File: src/rtl/store_buffer.sv
// store_buffer: store-queueing front end for the MIPS data memory.
// Stores wait in a small FIFO and drain to memory one per cycle while the port
// is free; loads forward from the youngest matching queued store or read memory.
//
// Ports:
//   CLK, reset      clock, asynchronous active-high reset
//   req_*           MEM-stage request (valid/write/addr/wdata) and req_ready
//   load_valid      one-cycle pulse, load_data holds the registered result
//   empty           no stores queued
//   mem_*           data memory port (address, write data, write enable, read
//                   strobe) and mem_readData returned in the same cycle
module store_buffer #(
    parameter int DEPTH  = 4,
    parameter int ADDR_W = 32,
    parameter int DATA_W = 32
) (
    input  logic              CLK,
    input  logic              reset,
    input  logic              req_valid,
    input  logic              req_write,
    input  logic [ADDR_W-1:0] req_addr,
    input  logic [DATA_W-1:0] req_wdata,
    output logic              req_ready,
    output logic              load_valid,
    output logic [DATA_W-1:0] load_data,
    output logic              empty,
    output logic [ADDR_W-1:0] mem_address,
    output logic [DATA_W-1:0] mem_writeData,
    output logic              mem_memWrite,
    output logic              mem_memRead,
    input  logic [DATA_W-1:0] mem_readData
);

    localparam int PTR_W = $clog2(DEPTH);
    localparam int CNT_W = $clog2(DEPTH + 1);

    typedef enum logic {IDLE, LD_GAP} state_t;

    state_t            state, nextState;
    logic [ADDR_W-1:0] addrQ [DEPTH];
    logic [DATA_W-1:0] dataQ [DEPTH];
    logic [PTR_W-1:0]  head, tail;
    logic [CNT_W-1:0]  count;
    logic              acceptStore, acceptLoad, loadMiss, drain;
    logic              fwdHit;
    logic [DATA_W-1:0] fwdData;

    always_ff @(posedge CLK or posedge reset) begin
        if (reset) state <= IDLE;
        else       state <= nextState;
    end

    // The gap cycle after every accepted load keeps mem_memRead from being
    // asserted in two consecutive cycles.
    always_comb begin
        nextState = state;
        if (state == LD_GAP)  nextState = IDLE;
        else if (acceptLoad)  nextState = LD_GAP;
    end

    // Scan from oldest to youngest so the last match wins; entry k is valid
    // when its distance from head is below count, which handles pointer wrap.
    always_comb begin
        fwdHit  = 1'b0;
        fwdData = '0;
        for (int k = 0; k < DEPTH; k++) begin
            if (CNT_W'(k) < count && addrQ[head + PTR_W'(k)] == req_addr) begin
                fwdHit  = 1'b1;
                fwdData = dataQ[head + PTR_W'(k)];
            end
        end
    end

    always_comb begin
        req_ready     = (state == IDLE) && (!req_write || count < CNT_W'(DEPTH));
        acceptStore   = req_valid && req_ready && req_write;
        acceptLoad    = req_valid && req_ready && !req_write;
        loadMiss      = acceptLoad && !fwdHit;
        drain         = (count != '0) && !loadMiss;
        mem_memRead   = loadMiss;
        mem_memWrite  = drain;
        mem_address   = loadMiss ? req_addr : drain ? addrQ[head] : '0;
        mem_writeData = drain ? dataQ[head] : '0;
        empty         = (count == '0);
    end

    // Entry storage needs no reset: count gates every use of it.
    always_ff @(posedge CLK) begin
        if (acceptStore) begin
            addrQ[tail] <= req_addr;
            dataQ[tail] <= req_wdata;
        end
    end

    always_ff @(posedge CLK or posedge reset) begin
        if (reset) begin
            head       <= '0;
            tail       <= '0;
            count      <= '0;
            load_valid <= 1'b0;
            load_data  <= '0;
        end else begin
            if (acceptStore) tail <= tail + 1'b1;
            if (drain)       head <= head + 1'b1;
            count      <= count + CNT_W'(acceptStore) - CNT_W'(drain);
            load_valid <= acceptLoad;
            if (acceptLoad) load_data <= fwdHit ? fwdData : mem_readData;
        end
    end

endmodule
File: config.mk
export PLATFORM = ihp-sg13g2
export DESIGN_NAME = store_buffer
export DESIGN_NICKNAME = d
export VERILOG_FILES = /design/src/rtl/store_buffer.sv
export SDC_FILE = /design/constraint.sdc
export NUM_CORES = 1
export LEC_CHECK = 0
export ABC_AREA = 1
export BUFFER_PORTS_ARGS = -buffer_cell sg13g2_buf_2
export CORE_ASPECT_RATIO = 2
export CORE_MARGIN = 25
export CORE_UTILIZATION = 45
export DETAILED_ROUTE_END_ITERATION = 16
export GPL_ROUTABILITY_DRIVEN = 0
export GPL_TIMING_DRIVEN = 0
export PLACE_DENSITY_LB_ADDON = 0.08
export SETUP_SLACK_MARGIN = 0.5
export SLEW_MARGIN = 25
export SYNTH_ARGS = -nofsm -noshare
export SYNTH_HDL_FRONTEND = slang
export SYNTH_SLANG_ARGS = --single-unit
File: constraint.sdc
create_clock -name CLK -period 5.6 [get_ports CLK]
set_clock_uncertainty 0.15 [all_clocks]
set_input_delay 0.28 -clock CLK [delete_from_list [all_inputs] [get_ports CLK]]
set_output_delay 0.28 -clock CLK [all_outputs]
set_load 0.02 [all_outputs]
# Word-level counts from Yosys, hierarchy flattened

Memory sizes are Yosys's and may differ from the RTL's.
Index checks and enable logic that the tools add are counted.

Register bits after elaboration: 41
Bits in writable memories: 256
Input port bits: 100
Memories: 2

$add $sub $neg: 6
Magnitude comparators: 5
Equality and inequality tests: 4
Mux-type cells: 16
Bitwise logic cells: 1
Reductions and logical operators: 16

Memories:

| name  | depth | width | read ports | clocked after memory_dff | write ports | RTL line | RTL |
|---|---|---|---|---|---|---|---|
| addrQ | 4     | 32    | 4          | 0                        | 1           | 40       | `logic [ADDR_W-1:0] addrQ [DEPTH];` |
| dataQ | 4     | 32    | 4          | 0                        | 1           | 41       | `logic [DATA_W-1:0] dataQ [DEPTH];` |

Operators with widths:

| cell                                                                         | number |
|---|---|
| 32-bit two-way mux                                                           | 8 |
| 32-bit == test                                                               | 4 |
| 1-bit logical AND                                                            | 10 |
| 1-bit two-way mux                                                            | 8 |
| 1-bit by 3-bit less-than comparator with 1-bit output (first input constant) | 2 |
| 2-bit by 3-bit less-than comparator with 1-bit output (first input constant) | 2 |
| 2-bit by 1-bit adder with 2-bit output (second input constant)               | 2 |
| 2-bit adder (second input constant)                                          | 2 |
| 3-bit by 1-bit adder with 3-bit output                                       | 1 |
| 1-bit zero test                                                              | 3 |
| 3-bit zero test                                                              | 1 |
| 3-bit less-than comparator (second input constant)                           | 1 |
| 3-bit nonzero test                                                           | 1 |
| 3-bit by 1-bit subtractor with 3-bit output                                  | 1 |
| 1-bit logical OR                                                             | 1 |
| 1-bit NOT                                                                    | 1 |

# Longest topological paths before layout

Gate-level depths: netlist of the first run.
An unclocked memory read counts as a cell.

Depth after elaboration: 13
Gate-level depth with buffers: 24

# Least setup slack after synthesis of the first run

Ideal clock, no wire load.

Kind: reg-to-output
Start: register head[0]
End: output mem_address[10]
Data arrival time: 1.854 ns
Data required time: 5.170 ns
Path slack: 3.316 ns
Stages on the path, launching flop included: 22
Path buffers: 8
Path through: dfrbpq_1 -> buf_8 -> buf_16 -> xor2_1 -> buf_8 -> buf_16 -> buf_16 -> nand2_2 -> o21ai_1 -> xnor2_1 -> nand2_2 -> nor2_2 -> nor2b_1 -> nand3_1 -> nand2_1 -> nor2_2 -> buf_8 -> nand2_2 -> nand2_1 -> buf_4 -> buf_2 -> o21ai_1

Cells in the longest elaborated chain, start to end: 13
Elaborated cells between the ends (all ways): 22

Ends and longest elaborated chain:

| item                                                                        | RTL line | RTL |
|---|---|---|
| start, declared                                                             | 42       | `logic [PTR_W-1:0] head, tail;` |
| start signal, assigned                                                      | 104      | `if (drain) head <= head + 1'b1;` |
| 2-bit by 1-bit adder with 2-bit output or memory 4 x 32 bit (tied branches) | --       |  |
| memory 4 x 32 bit *                                                         | --       |  |
| 32-bit == test or 1-bit logical AND (tied branches)                         | 67       | `if (CNT_W'(k) < count && addrQ[head + PTR_W'(k)] == req_addr) begin` |
| 1-bit logical AND or 1-bit two-way mux (tied branches)                      | 67       |  |
| 1-bit two-way mux (3 in series)                                             | 67       |  |
| 1-bit zero test                                                             | 78       | `loadMiss = acceptLoad && !fwdHit;` |
| 1-bit logical AND                                                           | 78       |  |
| 1-bit zero test                                                             | 79       | `drain = (count != '0) && !loadMiss;` |
| 1-bit logical AND                                                           | 79       |  |
| 32-bit two-way mux                                                          | 82       | `mem_address = loadMiss ? req_addr : drain ? addrQ[head] : '0;` |
| 32-bit two-way mux *                                                        | 82       |  |
| end, declared                                                               | 27       | `output logic [ADDR_W-1:0] mem_address,` |

Every way passes the cells marked *; elsewhere a longest branch is shown, timed or not.

# Final worst setup path of the first run

Start: register head[0]
End: output mem_writeData[26]

Cells in the longest elaborated chain, start to end: 12
Elaborated cells between the ends (all ways): 22

Ends and longest elaborated chain:

| item                                                                        | RTL line | RTL |
|---|---|---|
| 2-bit by 1-bit adder with 2-bit output or memory 4 x 32 bit (tied branches) | --       |  |
| memory 4 x 32 bit or 32-bit == test (tied branches)                         | --       |  |
| 32-bit == test or 1-bit logical AND (tied branches)                         | 67       |  |
| 1-bit logical AND or 1-bit two-way mux (tied branches)                      | 67       |  |
| 1-bit two-way mux (3 in series)                                             | 67       |  |
| 1-bit zero test                                                             | 78       |  |
| 1-bit logical AND                                                           | 78       |  |
| 1-bit zero test                                                             | 79       |  |
| 1-bit logical AND                                                           | 79       |  |
| 32-bit two-way mux *                                                        | 83       | `mem_writeData = drain ? dataQ[head] : '0;` |
| end, declared                                                               | 28       | `output logic [DATA_W-1:0] mem_writeData,` |

Marked as above.

==> results of run 1 <==
flip-flops by register name (all words and copies together) (netlist names):
name,count
addrQ,128
tail,2
load_valid,1
count,3
head,2
load_data,32
dataQ,128
logic make-up (layout without fill, tap and decap cells):
family | Yosys count | after routing | share of synthesized area
xor gates and xnor gates | 62 | 62 | 0.0219
buffers and inverters | 466 | 945 | 0.100
DFF | 296 | 296 | 0.354
other | 1 | 256 | 0.000177
AOI/OAI and AO/OA | 791 | 791 | 0.176
and+or+nand+nor | 1840 | 1840 | 0.348
what timing repair did:
| action | 4_1_cts | 5_1_grt |
|---|---|---|
| hold buffers | 28 | 0 |
| endpoints found under the hold margin | 28 | 0 |
| setup buffers | 0 | 0 |
| gates resized for setup | 4 | 6 |
| endpoints found under the setup margin | 33 | 19 |
| gates cloned | 0 | 0 |
cells in the final DEF, fill, tap and decap left out, drive strengths merged, types with 37 or more instances in the layout:
cell type	n
nand2	1161
buf	706
o21ai	527
nor2	300
dfrbpq	296
tiehi	256
a21oi	249
inv	211
nand3	198
nand2b	75
xnor2	60
and2	37
final timing paths:
path                                     end  slack (ps)  cells past startpoint
max                        mem_writeData[26]         820                     28
min                              dataQ[2][2]          50                      3
max reg2reg                    load_data[16]        1460                     22
min reg2reg                     dataQ[1][10]         140                      2
max in group asynchronous           count[2]        4380                      5
min in group asynchronous       load_data[4]         290                      3
worst reg2reg max path, stage delays in order, from the launching register on:
cell and delay, ps:
dfrbpq_1 190, buf_8 90, buf_16 80, buf_2 190, buf_16 130, buf_2 240
buf_8 150, buf_1 330, nand2_1 150, nand3_1 80, nand2_1 90, xnor2_1 310
nand4_1 300, nand3b_1 160, nor3_1 250, buf_4 190, buf_1 220, buf_2 190
buf_1 240, a21oi_1 80, o21ai_1 70, nand2_1 80, a21oi_1 70
per-layer routing:
metal   track usage  vias up
Metal1            -    12600
Metal2        0.432    13200
Metal3        0.197     2612
Metal4        0.104      116
Metal5            0        -
power by group through the flow:
stage | combinational (mW) | sequential [mW] | clock, mW
after floorplan | 5.21 | 4.55 | 0
after global placement | 8.15 | 4.67 | 0
after detailed placement | 8.72 | 4.68 | 0
after CTS | 8.78 | 4.66 | 1.96
after global routing | 9.64 | 4.75 | 2.04
final | 9.16 | 4.68 | 1.96
per-stage QoR:
| stage | cell area (µm²) | setup slack (ps) | power (mW) | hold slack [ps] | utilization |
|---|---|---|---|---|---|
| after floorplan | 42900 | 3320 | 9.76 | 124 | - |
| after global placement | 44400 | 2400 | 12.8 | 136 | 0.493 |
| after detailed placement | 46100 | 381 | 13.4 | 138 | 0.512 |
| after CTS | 48800 | 511 | 15.4 | 2.58 | 0.542 |
| after global routing | 48800 | 552 | 16.4 | 5.24 | 0.542 |
| final | 48800 | 823 | 15.8 | 53.0 | 0.542 |
cell type report:
type / instances / area, µm²
Tie cell: 256 / 1860
Inverter: 211 / 1160
Buffer: 255 / 2950
Clock buffer: 49 / 2220
Multi-Input combinational cell: 2693 / 22400
Timing Repair Buffer: 430 / 3700
Sequential cell: 296 / 14500
Fill cell: 5600 / 41200
==> results_dict.tcl, run 1 <==
set metrics [dict create \
    timing.final.crit_share 0.853 \
    die_y_um 477 \
    area_delta_synth_final_pct 19.0 \
    drt_iter0_drc 3645 \
    drc 0 \
    tns_ps 0 \
    core_um2 90000 \
    min_path_type "in2reg" \
    max_cap_viol_count 0 \
    num_rows 112 \
    wl_per_cell_um 40.7 \
    power.density_nw_per_um2 324 \
    wl_metal3_um 55300 \
    p_seq_frac 0.296 \
    die_x_um 263 \
    drt-pass1-iter-count 5 \
    rsz0062_at_grt "no" \
    leakagePower_nw 2770 \
    slew_viol_final 0 \
    ctsHtreeMaxLevel 3 \
    io_pins 201 \
    r2r_start "head[0]" \
    wl_metal2_um 71400 \
    dr_wl_metal4_um 43500 \
    ant_nets 0 \
    yosysSeqAreaShare 0.354 \
    min_period_ps 4780 \
    crit_type "reg2out" \
    netlist.area_leader.share 0.354 \
    internal-power_mw 8.30 \
    routed.top_layer "Metal5" \
    die_area_um2 126000 \
    dpl.hpwl_um 145000 \
    antenna_found_initial 0 \
    grt_use_total 0.175 \
    p_sw_frac 0.474 \
    via_per_inst 6.82 \
    required_ps 5170 \
    finalNonFillerCells 4190 \
    synth-seq-cells 296 \
    post-synth-top-count-cell "nand2_1" \
    crit_path_top_delay_cell "buf_1" \
    ys_top_cells_by_count "1129 x nand2_1, 527 x o21ai_1, 298 x nor2_1" \
    wl_um 171000 \
    cp_max_fo 8 \
    arrival_ps 4350 \
    root_buffer "buf_16" \
    cp_slowest_stage_delay_ps 320 \
    cp-end-kind "output port" \
    critical_path.startpoint "head[0]" \
    yosys.area.top_type "dfrbpq_1" \
    cts_tree "done" \
    ys_types 33 \
    antenna_cells 0 \
    drive_above_1_share 0.0866 \
    fin_nets 4289 \
    finalHoldViolCount 0 \
    dr_total_vias 28600 \
    outcome "finished, final reports clean" \
    cp-start-kind "flip-flop" \
    dp_cells 4113 \
    worstMarginPinSlew_ps 522 \
    synth_warnings 1 \
    port_buffers 169 \
    cts_buffer_depth 3 \
    relSlewSlack 0.792 \
    synth-main-ff-cell "dfrbpq_1" \
    cts_buffers 46 \
    critPathBufInv 14 \
    netlist_instances 3456 \
    grt_pass1_wl_um 229000 \
    power.share.combinational 0.580 \
    worstHoldStart "req_wdata[2]" \
    start_util 0.455 \
    setup-violations-final 0 \
    grt_max_degree 9 \
    drv_fanout 0 \
    syn_area_per_cell_um2 11.9 \
    grt_pass1_vias 25300 \
    clockPowerShare 0.124 \
    synth_area_um2 41000 \
    ir_worst_vdd_v 0.0254 \
    path_clk_slew_ps 20 \
    crit_family "buffers and inverters" \
    taps 0 \
    grt-ovfl-total 0 \
    switching_power_mw 7.50 \
    synth.top_cells.by_area "dfrbpq_1 35%, nand2_1 20%, o21ai_1 12%, a21oi_1 5.5%, nor2_1 5.3%" \
    clock_sinks 296 \
    fmaxAchievable_mhz 209 \
    clkLatencyLatePin_ps 290 \
]
Note: power is estimated with default switching activity, not from simulation.
==> run 2: changes to the inputs <==
--- a/config.mk
+++ b/config.mk
@@ -5,8 +5,7 @@
 export SDC_FILE = /design/constraint.sdc
 export NUM_CORES = 1
 export LEC_CHECK = 0
-export ABC_AREA = 1
-export BUFFER_PORTS_ARGS = -buffer_cell sg13g2_buf_2
+export BUFFER_PORTS_ARGS = -buffer_cell sg13g2_buf_1
 export CORE_ASPECT_RATIO = 2
 export CORE_MARGIN = 25
 export CORE_UTILIZATION = 45
==> results_dict.tcl, run 2 <==
set metrics [dict create \
    finalNonFillerCells 2939 \
    antenna_found_initial 1 \
    grt_pass1_wl_um 193000 \
    dr_total_vias 21700 \
    drt-pass1-iter-count 5 \
    syn_area_per_cell_um2 17.2 \
    r2r_start "head[0]" \
    yosysSeqAreaShare 0.373 \
    clock_sinks 296 \
    cts_tree "done" \
    crit_type "reg2out" \
    grt_use_total 0.155 \
    via_per_inst 7.37 \
    start_util 0.455 \
    netlist.area_leader.share 0.373 \
    wl_per_cell_um 48.9 \
    ir_worst_vdd_v 0.00495 \
    synth-main-ff-cell "dfrbpq_1" \
    final_area_um2 45800 \
    timing.final.crit_share 0.893 \
    worstMarginPinSlew_ps 612 \
    power.density_nw_per_um2 293 \
    worstHoldStart "req_addr[21]" \
    ctsHtreeMaxLevel 3 \
    arrival_ps 4570 \
    max_cap_viol_count 0 \
    grt-ovfl-total 0 \
    clkLatencyLatePin_ps 290 \
    dpl-instance-area_um2 43300 \
    cts_buffers 46 \
    core_um2 85400 \
    min_period_ps 5000 \
    port_buffers 168 \
    antenna_cells 0 \
    cp-end-kind "output port" \
    outcome "finished, final reports clean" \
    fin_util 0.536 \
    root_buffer "buf_16" \
    yosys.area.top_type "dfrbpq_1" \
    path_clk_slew_ps 30 \
    finalPower_mw 13.4 \
    fin_nets 3038 \
    die_area_um2 120000 \
    dp_cells 2880 \
    die_y_um 466 \
    die_x_um 258 \
    io_pins 201 \
    final_common_cell "buf_1" \
    grt_max_degree 11 \
    taps 0 \
    required_ps 5170 \
    cp-start-kind "flip-flop" \
    grt_pass1_vias 20400 \
    ys_types 35 \
    finalHoldViolCount 0 \
    num_rows 109 \
    synth.top_cells.by_area "dfrbpq_1 37%, mux2_1 21%, a21oi_1 5.6%, mux4_1 4.6%, xnor2_1 3.5%" \
    min_path_type "in2reg" \
    drive_above_1_share 0.0663 \
    critical_path.startpoint "head[1]" \
    drt_iter0_drc 2682 \
    dpl.hpwl_um 121000 \
    ys_top_cells_by_count "441 x mux2_1, 296 x dfrbpq_1, 239 x a21oi_1" \
    drc 0 \
    relSlewSlack 0.756 \
    cp_max_fo 8 \
    ant_nets 0 \
    setup-violations-final 0 \
    synth_warnings 1 \
    cts_buffer_depth 3 \
    area_delta_synth_final_pct 17.8 \
    rsz0062_at_grt "yes" \
    wl_um 144000 \
    leakagePower_nw 2750 \
    netlist_instances 2265 \
    drv_fanout 0 \
    slew_viol_final 0 \
    synth_area_um2 38900 \
    synth-seq-cells 296 \
    tns_ps 0 \
    reg_top3 "addrQ x128, dataQ x128, load_data x32" \
    layout_common_cells "487 x buf_1, 441 x mux2_1, 296 x dfrbpq_1" \
    fmaxAchievable_mhz 200 \
    post-synth-top-count-cell "mux2_1" \
]
## run 2: cell types whose count changed after synthesis, moves of 76 or more
cell	previous run	this run
a22oi_1	7	83
inv_1	208	65
mux2_1	0	441
nand2_1	1129	143
nand3_1	198	48
nor2_1	298	77
nor2b_1	11	88
o21ai_1	527	101
## run 2: layout make-up
| type | instances | area (µm²) |
|---|---|---|
| Fill cell | 4797 | 39600 |
| Multi-Input combinational cell | 1644 | 21200 |
| Sequential cell | 296 | 14500 |
| Buffer | 258 | 2900 |
| Timing Repair Buffer | 370 | 2810 |
| Clock buffer | 49 | 2220 |
| Tie cell | 256 | 1860 |
| Inverter | 66 | 361 |
## run 2: worst paths after layout
path / cells after the start / slack (ps) / to
max: 23 / 600 / mem_address[6]
min: 2 / 50 / addrQ[1][21]
max reg2reg: 22 / 1040 / load_data[20]
min reg2reg: 2 / 140 / load_data[8]
max in group asynchronous: 5 / 4340 / load_data[28]
min in group asynchronous: 3 / 340 / load_data[4]
## run 2: routing by layer
layer,vias to the layer above,track usage,wire (µm)
Metal1,9453,-,-
Metal2,10300,0.397,66700
Metal3,1839,0.171,45900
Metal4,101,0.0843,30800
Metal5,-,0,347
## run 2: cell families after synthesis
| family | after synthesis | share of synthesized area |
|---|---|---|
| AND/OR/NAND/NOR | 602 | 0.140 |
| AO/OA/AOI/OAI | 449 | 0.111 |
| multiplexers | 492 | 0.254 |
| other | 1 | 0.000187 |
| buffers and inverters | 324 | 0.0838 |
| XOR/XNOR | 101 | 0.0377 |
| flip-flops | 296 | 0.373 |
## run 2: per-stage QoR
step,setup WS (ps),hold slack [ps]
6_report,600,54.2
5_1_grt,465,0.488
4_1_cts,517,1.84
3_5_place_dp,-270,136
3_3_place_gp,1880,133
2_1_floorplan,3110,122
## run 2: where the power goes
part | internal, mW | total [mW] | switching, mW
clock network | 1.27 | 1.96 | 0.689
logic | 3.00 | 6.80 | 3.81
registers | 4.16 | 4.63 | 0.470
## run 2: critical path, stage by stage, from the launching register on
cell      delay (ps)
dfrbpq_1         210
buf_16           100
buf_8             80
buf_2            240
buf_16           150
buf_2            250
mux4_1           300
xnor2_1          330
nand4_1          480
nor4_2           240
nand2_1          110
nor3_2           160
buf_8            130
buf_2            160
nor4_2            90
buf_8            110
and2_1            80
buf_4             80
buf_16            80
buf_2            180
buf_8            130
buf_1            190
a21oi_1          200
buf_1            170
## run 2: repair_timing
action,4_1_cts,5_1_grt
setup buffers,0,0
hold buffers,8,0
gates resized for setup,20,7
setup endpoints to repair,70,51
hold endpoints to repair,8,0
pin swaps,4,5
==> run 3: changes to the inputs <==
--- a/config.mk
+++ b/config.mk
@@ -5,7 +5,7 @@
 export SDC_FILE = /design/constraint.sdc
 export NUM_CORES = 1
 export LEC_CHECK = 0
-export BUFFER_PORTS_ARGS = -buffer_cell sg13g2_buf_1
+export BUFFER_PORTS_ARGS = -buffer_cell sg13g2_buf_2
 export CORE_ASPECT_RATIO = 2
 export CORE_MARGIN = 25
 export CORE_UTILIZATION = 45
==> results_dict.tcl, run 3 (synthesis results as in run 2) <==
set metrics [dict create \
    die_y_um 466 \
    min_period_ps 4880 \
    tns_ps 0 \
    dr_total_vias 22100 \
    antenna_found_initial 0 \
    wl_per_cell_um 48.7 \
    rsz0062_at_grt "no" \
    power.share.combinational 0.510 \
    crit_path_top_delay_cell "nand4_1" \
    dpl.hpwl_um 120000 \
    final_area_um2 46300 \
    cts_setup_buffers 0 \
    reg_top3 "addrQ x128, dataQ x128, load_data x32" \
    finalWorstSetupSlack_ps 720 \
    num_rows 109 \
    taps 0 \
    die_x_um 258 \
    min_path_type "in2reg" \
    cp-start-kind "flip-flop" \
    required_ps 5170 \
    p_seq_frac 0.344 \
    place_ws_ps -187 \
    layout_common_cells "441 x mux2_1, 321 x buf_1, 296 x dfrbpq_1" \
    fin_util 0.542 \
    die_area_um2 120000 \
    ir_worst_vdd_v 0.00326 \
    slew_viol_final 0 \
    outcome "finished, final reports clean" \
    drt-pass1-iter-count 5 \
    ant_nets 0 \
    via_per_inst 7.47 \
    grt_pass1_wl_um 192000 \
    final.fill_count 4796 \
    crit_family "buffers and inverters" \
    drt_iter0_drc 2728 \
    ctsHtreeMaxLevel 3 \
    path_cells "buf_16 -> buf_8 -> buf_2 -> buf_16 -> buf_2 -> mux4_1 -> xnor2_1 -> nand4_1 -> nor4_2 -> nand2_1 -> nor3_2 -> buf_8 -> buf_2 -> nor4_2 -> buf_8 -> and2_1 -> buf_4 -> buf_16 -> buf_2 -> buf_8 -> buf_2 -> o21ai_1 -> buf_2" \
    power.density_nw_per_um2 291 \
    grt_max_degree 11 \
    cp_max_fo 8 \
    worstMarginPinSlew_ps 536 \
    p_sw_frac 0.369 \
    cp_common_cell "buf_2" \
    grt_use_total 0.154 \
    leakagePower_nw 2730 \
    grt_pass1_vias 20600 \
    internal-power_mw 8.50 \
    root_buffer "buf_16" \
    drv_fanout 0 \
    clock_sinks 296 \
    crit_type "reg2out" \
    start_util 0.455 \
    cts_tree "done" \
    setup-violations-final 0 \
    area_delta_synth_final_pct 19.1 \
    fmaxAchievable_mhz 205 \
    clockPowerShare 0.146 \
    cp-end-kind "output port" \
    io_pins 201 \
    arrival_ps 4450 \
    final_common_cell "mux2_1" \
    switching_power_mw 4.97 \
    critPathBufInv 14 \
    path_clk_slew_ps 30 \
    timing.final.crit_share 0.871 \
    core_um2 85400 \
    seqCellArea_um2 14500 \
    max_cap_viol_count 0 \
    relSlewSlack 0.786 \
    cp_slowest_stage_delay_ps 420 \
    drive_above_1_share 0.122 \
    fin_nets 3052 \
    clkLatencyLatePin_ps 290 \
    grt-ovfl-total 0 \
    wl_um 144000 \
    multi_input_area_um2 21100 \
    finalHoldViolCount 0 \
    antenna_cells 0 \
    cts_buffer_depth 3 \
    cts_buffers 46 \
    finalPower_mw 13.5 \
    dpl-instance-area_um2 43700 \
    drc 0 \
    port_buffers 168 \
]
==> run 3: through the flow <==
step	hold slack, ps	instances
floorplan	122	2520
global placement	134	2688
detailed placement	136	2881
CTS	0.0733	2947
global route	1.48	2953
finish	54.3	2953
==> run 3: path summary, 6_finish.rpt <==
kind,start,end,slack [ps],cells past startpoint
setup reg to reg,head[0],load_data[20],1100,22
hold / removal,req_addr[17],addrQ[0][17],50,2
min in group asynchronous,reset,load_data[4],200,3
setup / recovery,head[1],mem_address[30],720,23
hold reg to reg,load_data[8],load_data[8],140,2
max in group asynchronous,reset,tail[0],4490,5
==> run 3: power groups by stage <==
stage	combinational, mW	clock (mW)	sequential, mW
after floorplan	4.41	0	4.48
after global placement	6.25	0	4.60
final	6.87	1.96	4.63
after global routing	7.17	2.04	4.72
after detailed placement	6.65	0	4.65
after CTS	6.69	1.96	4.63
==> run 3: area by class of cell <==
cell class / instances / share of cell area
Multi-Input combinational cell: 1644 / 0.457
Sequential cell: 296 / 0.313
Timing Repair Buffer: 384 / 0.0718
Buffer: 258 / 0.0625
Clock buffer: 49 / 0.0480
Tie cell: 256 / 0.0401
Inverter: 66 / 0.00780
==> run 3: repair_timing <==
action / CTS / global route
endpoints found under the setup margin: 66 / 52
gates cloned: 0 / 0
gates resized for setup: 15 / 9
hold buffers: 17 / 4
pin swaps: 2 / 4
endpoints found under the hold margin: 26 / 4
==> run 3: layer usage <==
layer	share of wire	wire length, µm	vias to the layer above	track usage
Metal1	-	-	9472	-
Metal3	0.32	46300	1925	0.170
Metal5	0.0042	603	-	0
Metal2	0.46	66000	10500	0.395
Metal4	0.22	30900	165	0.0846
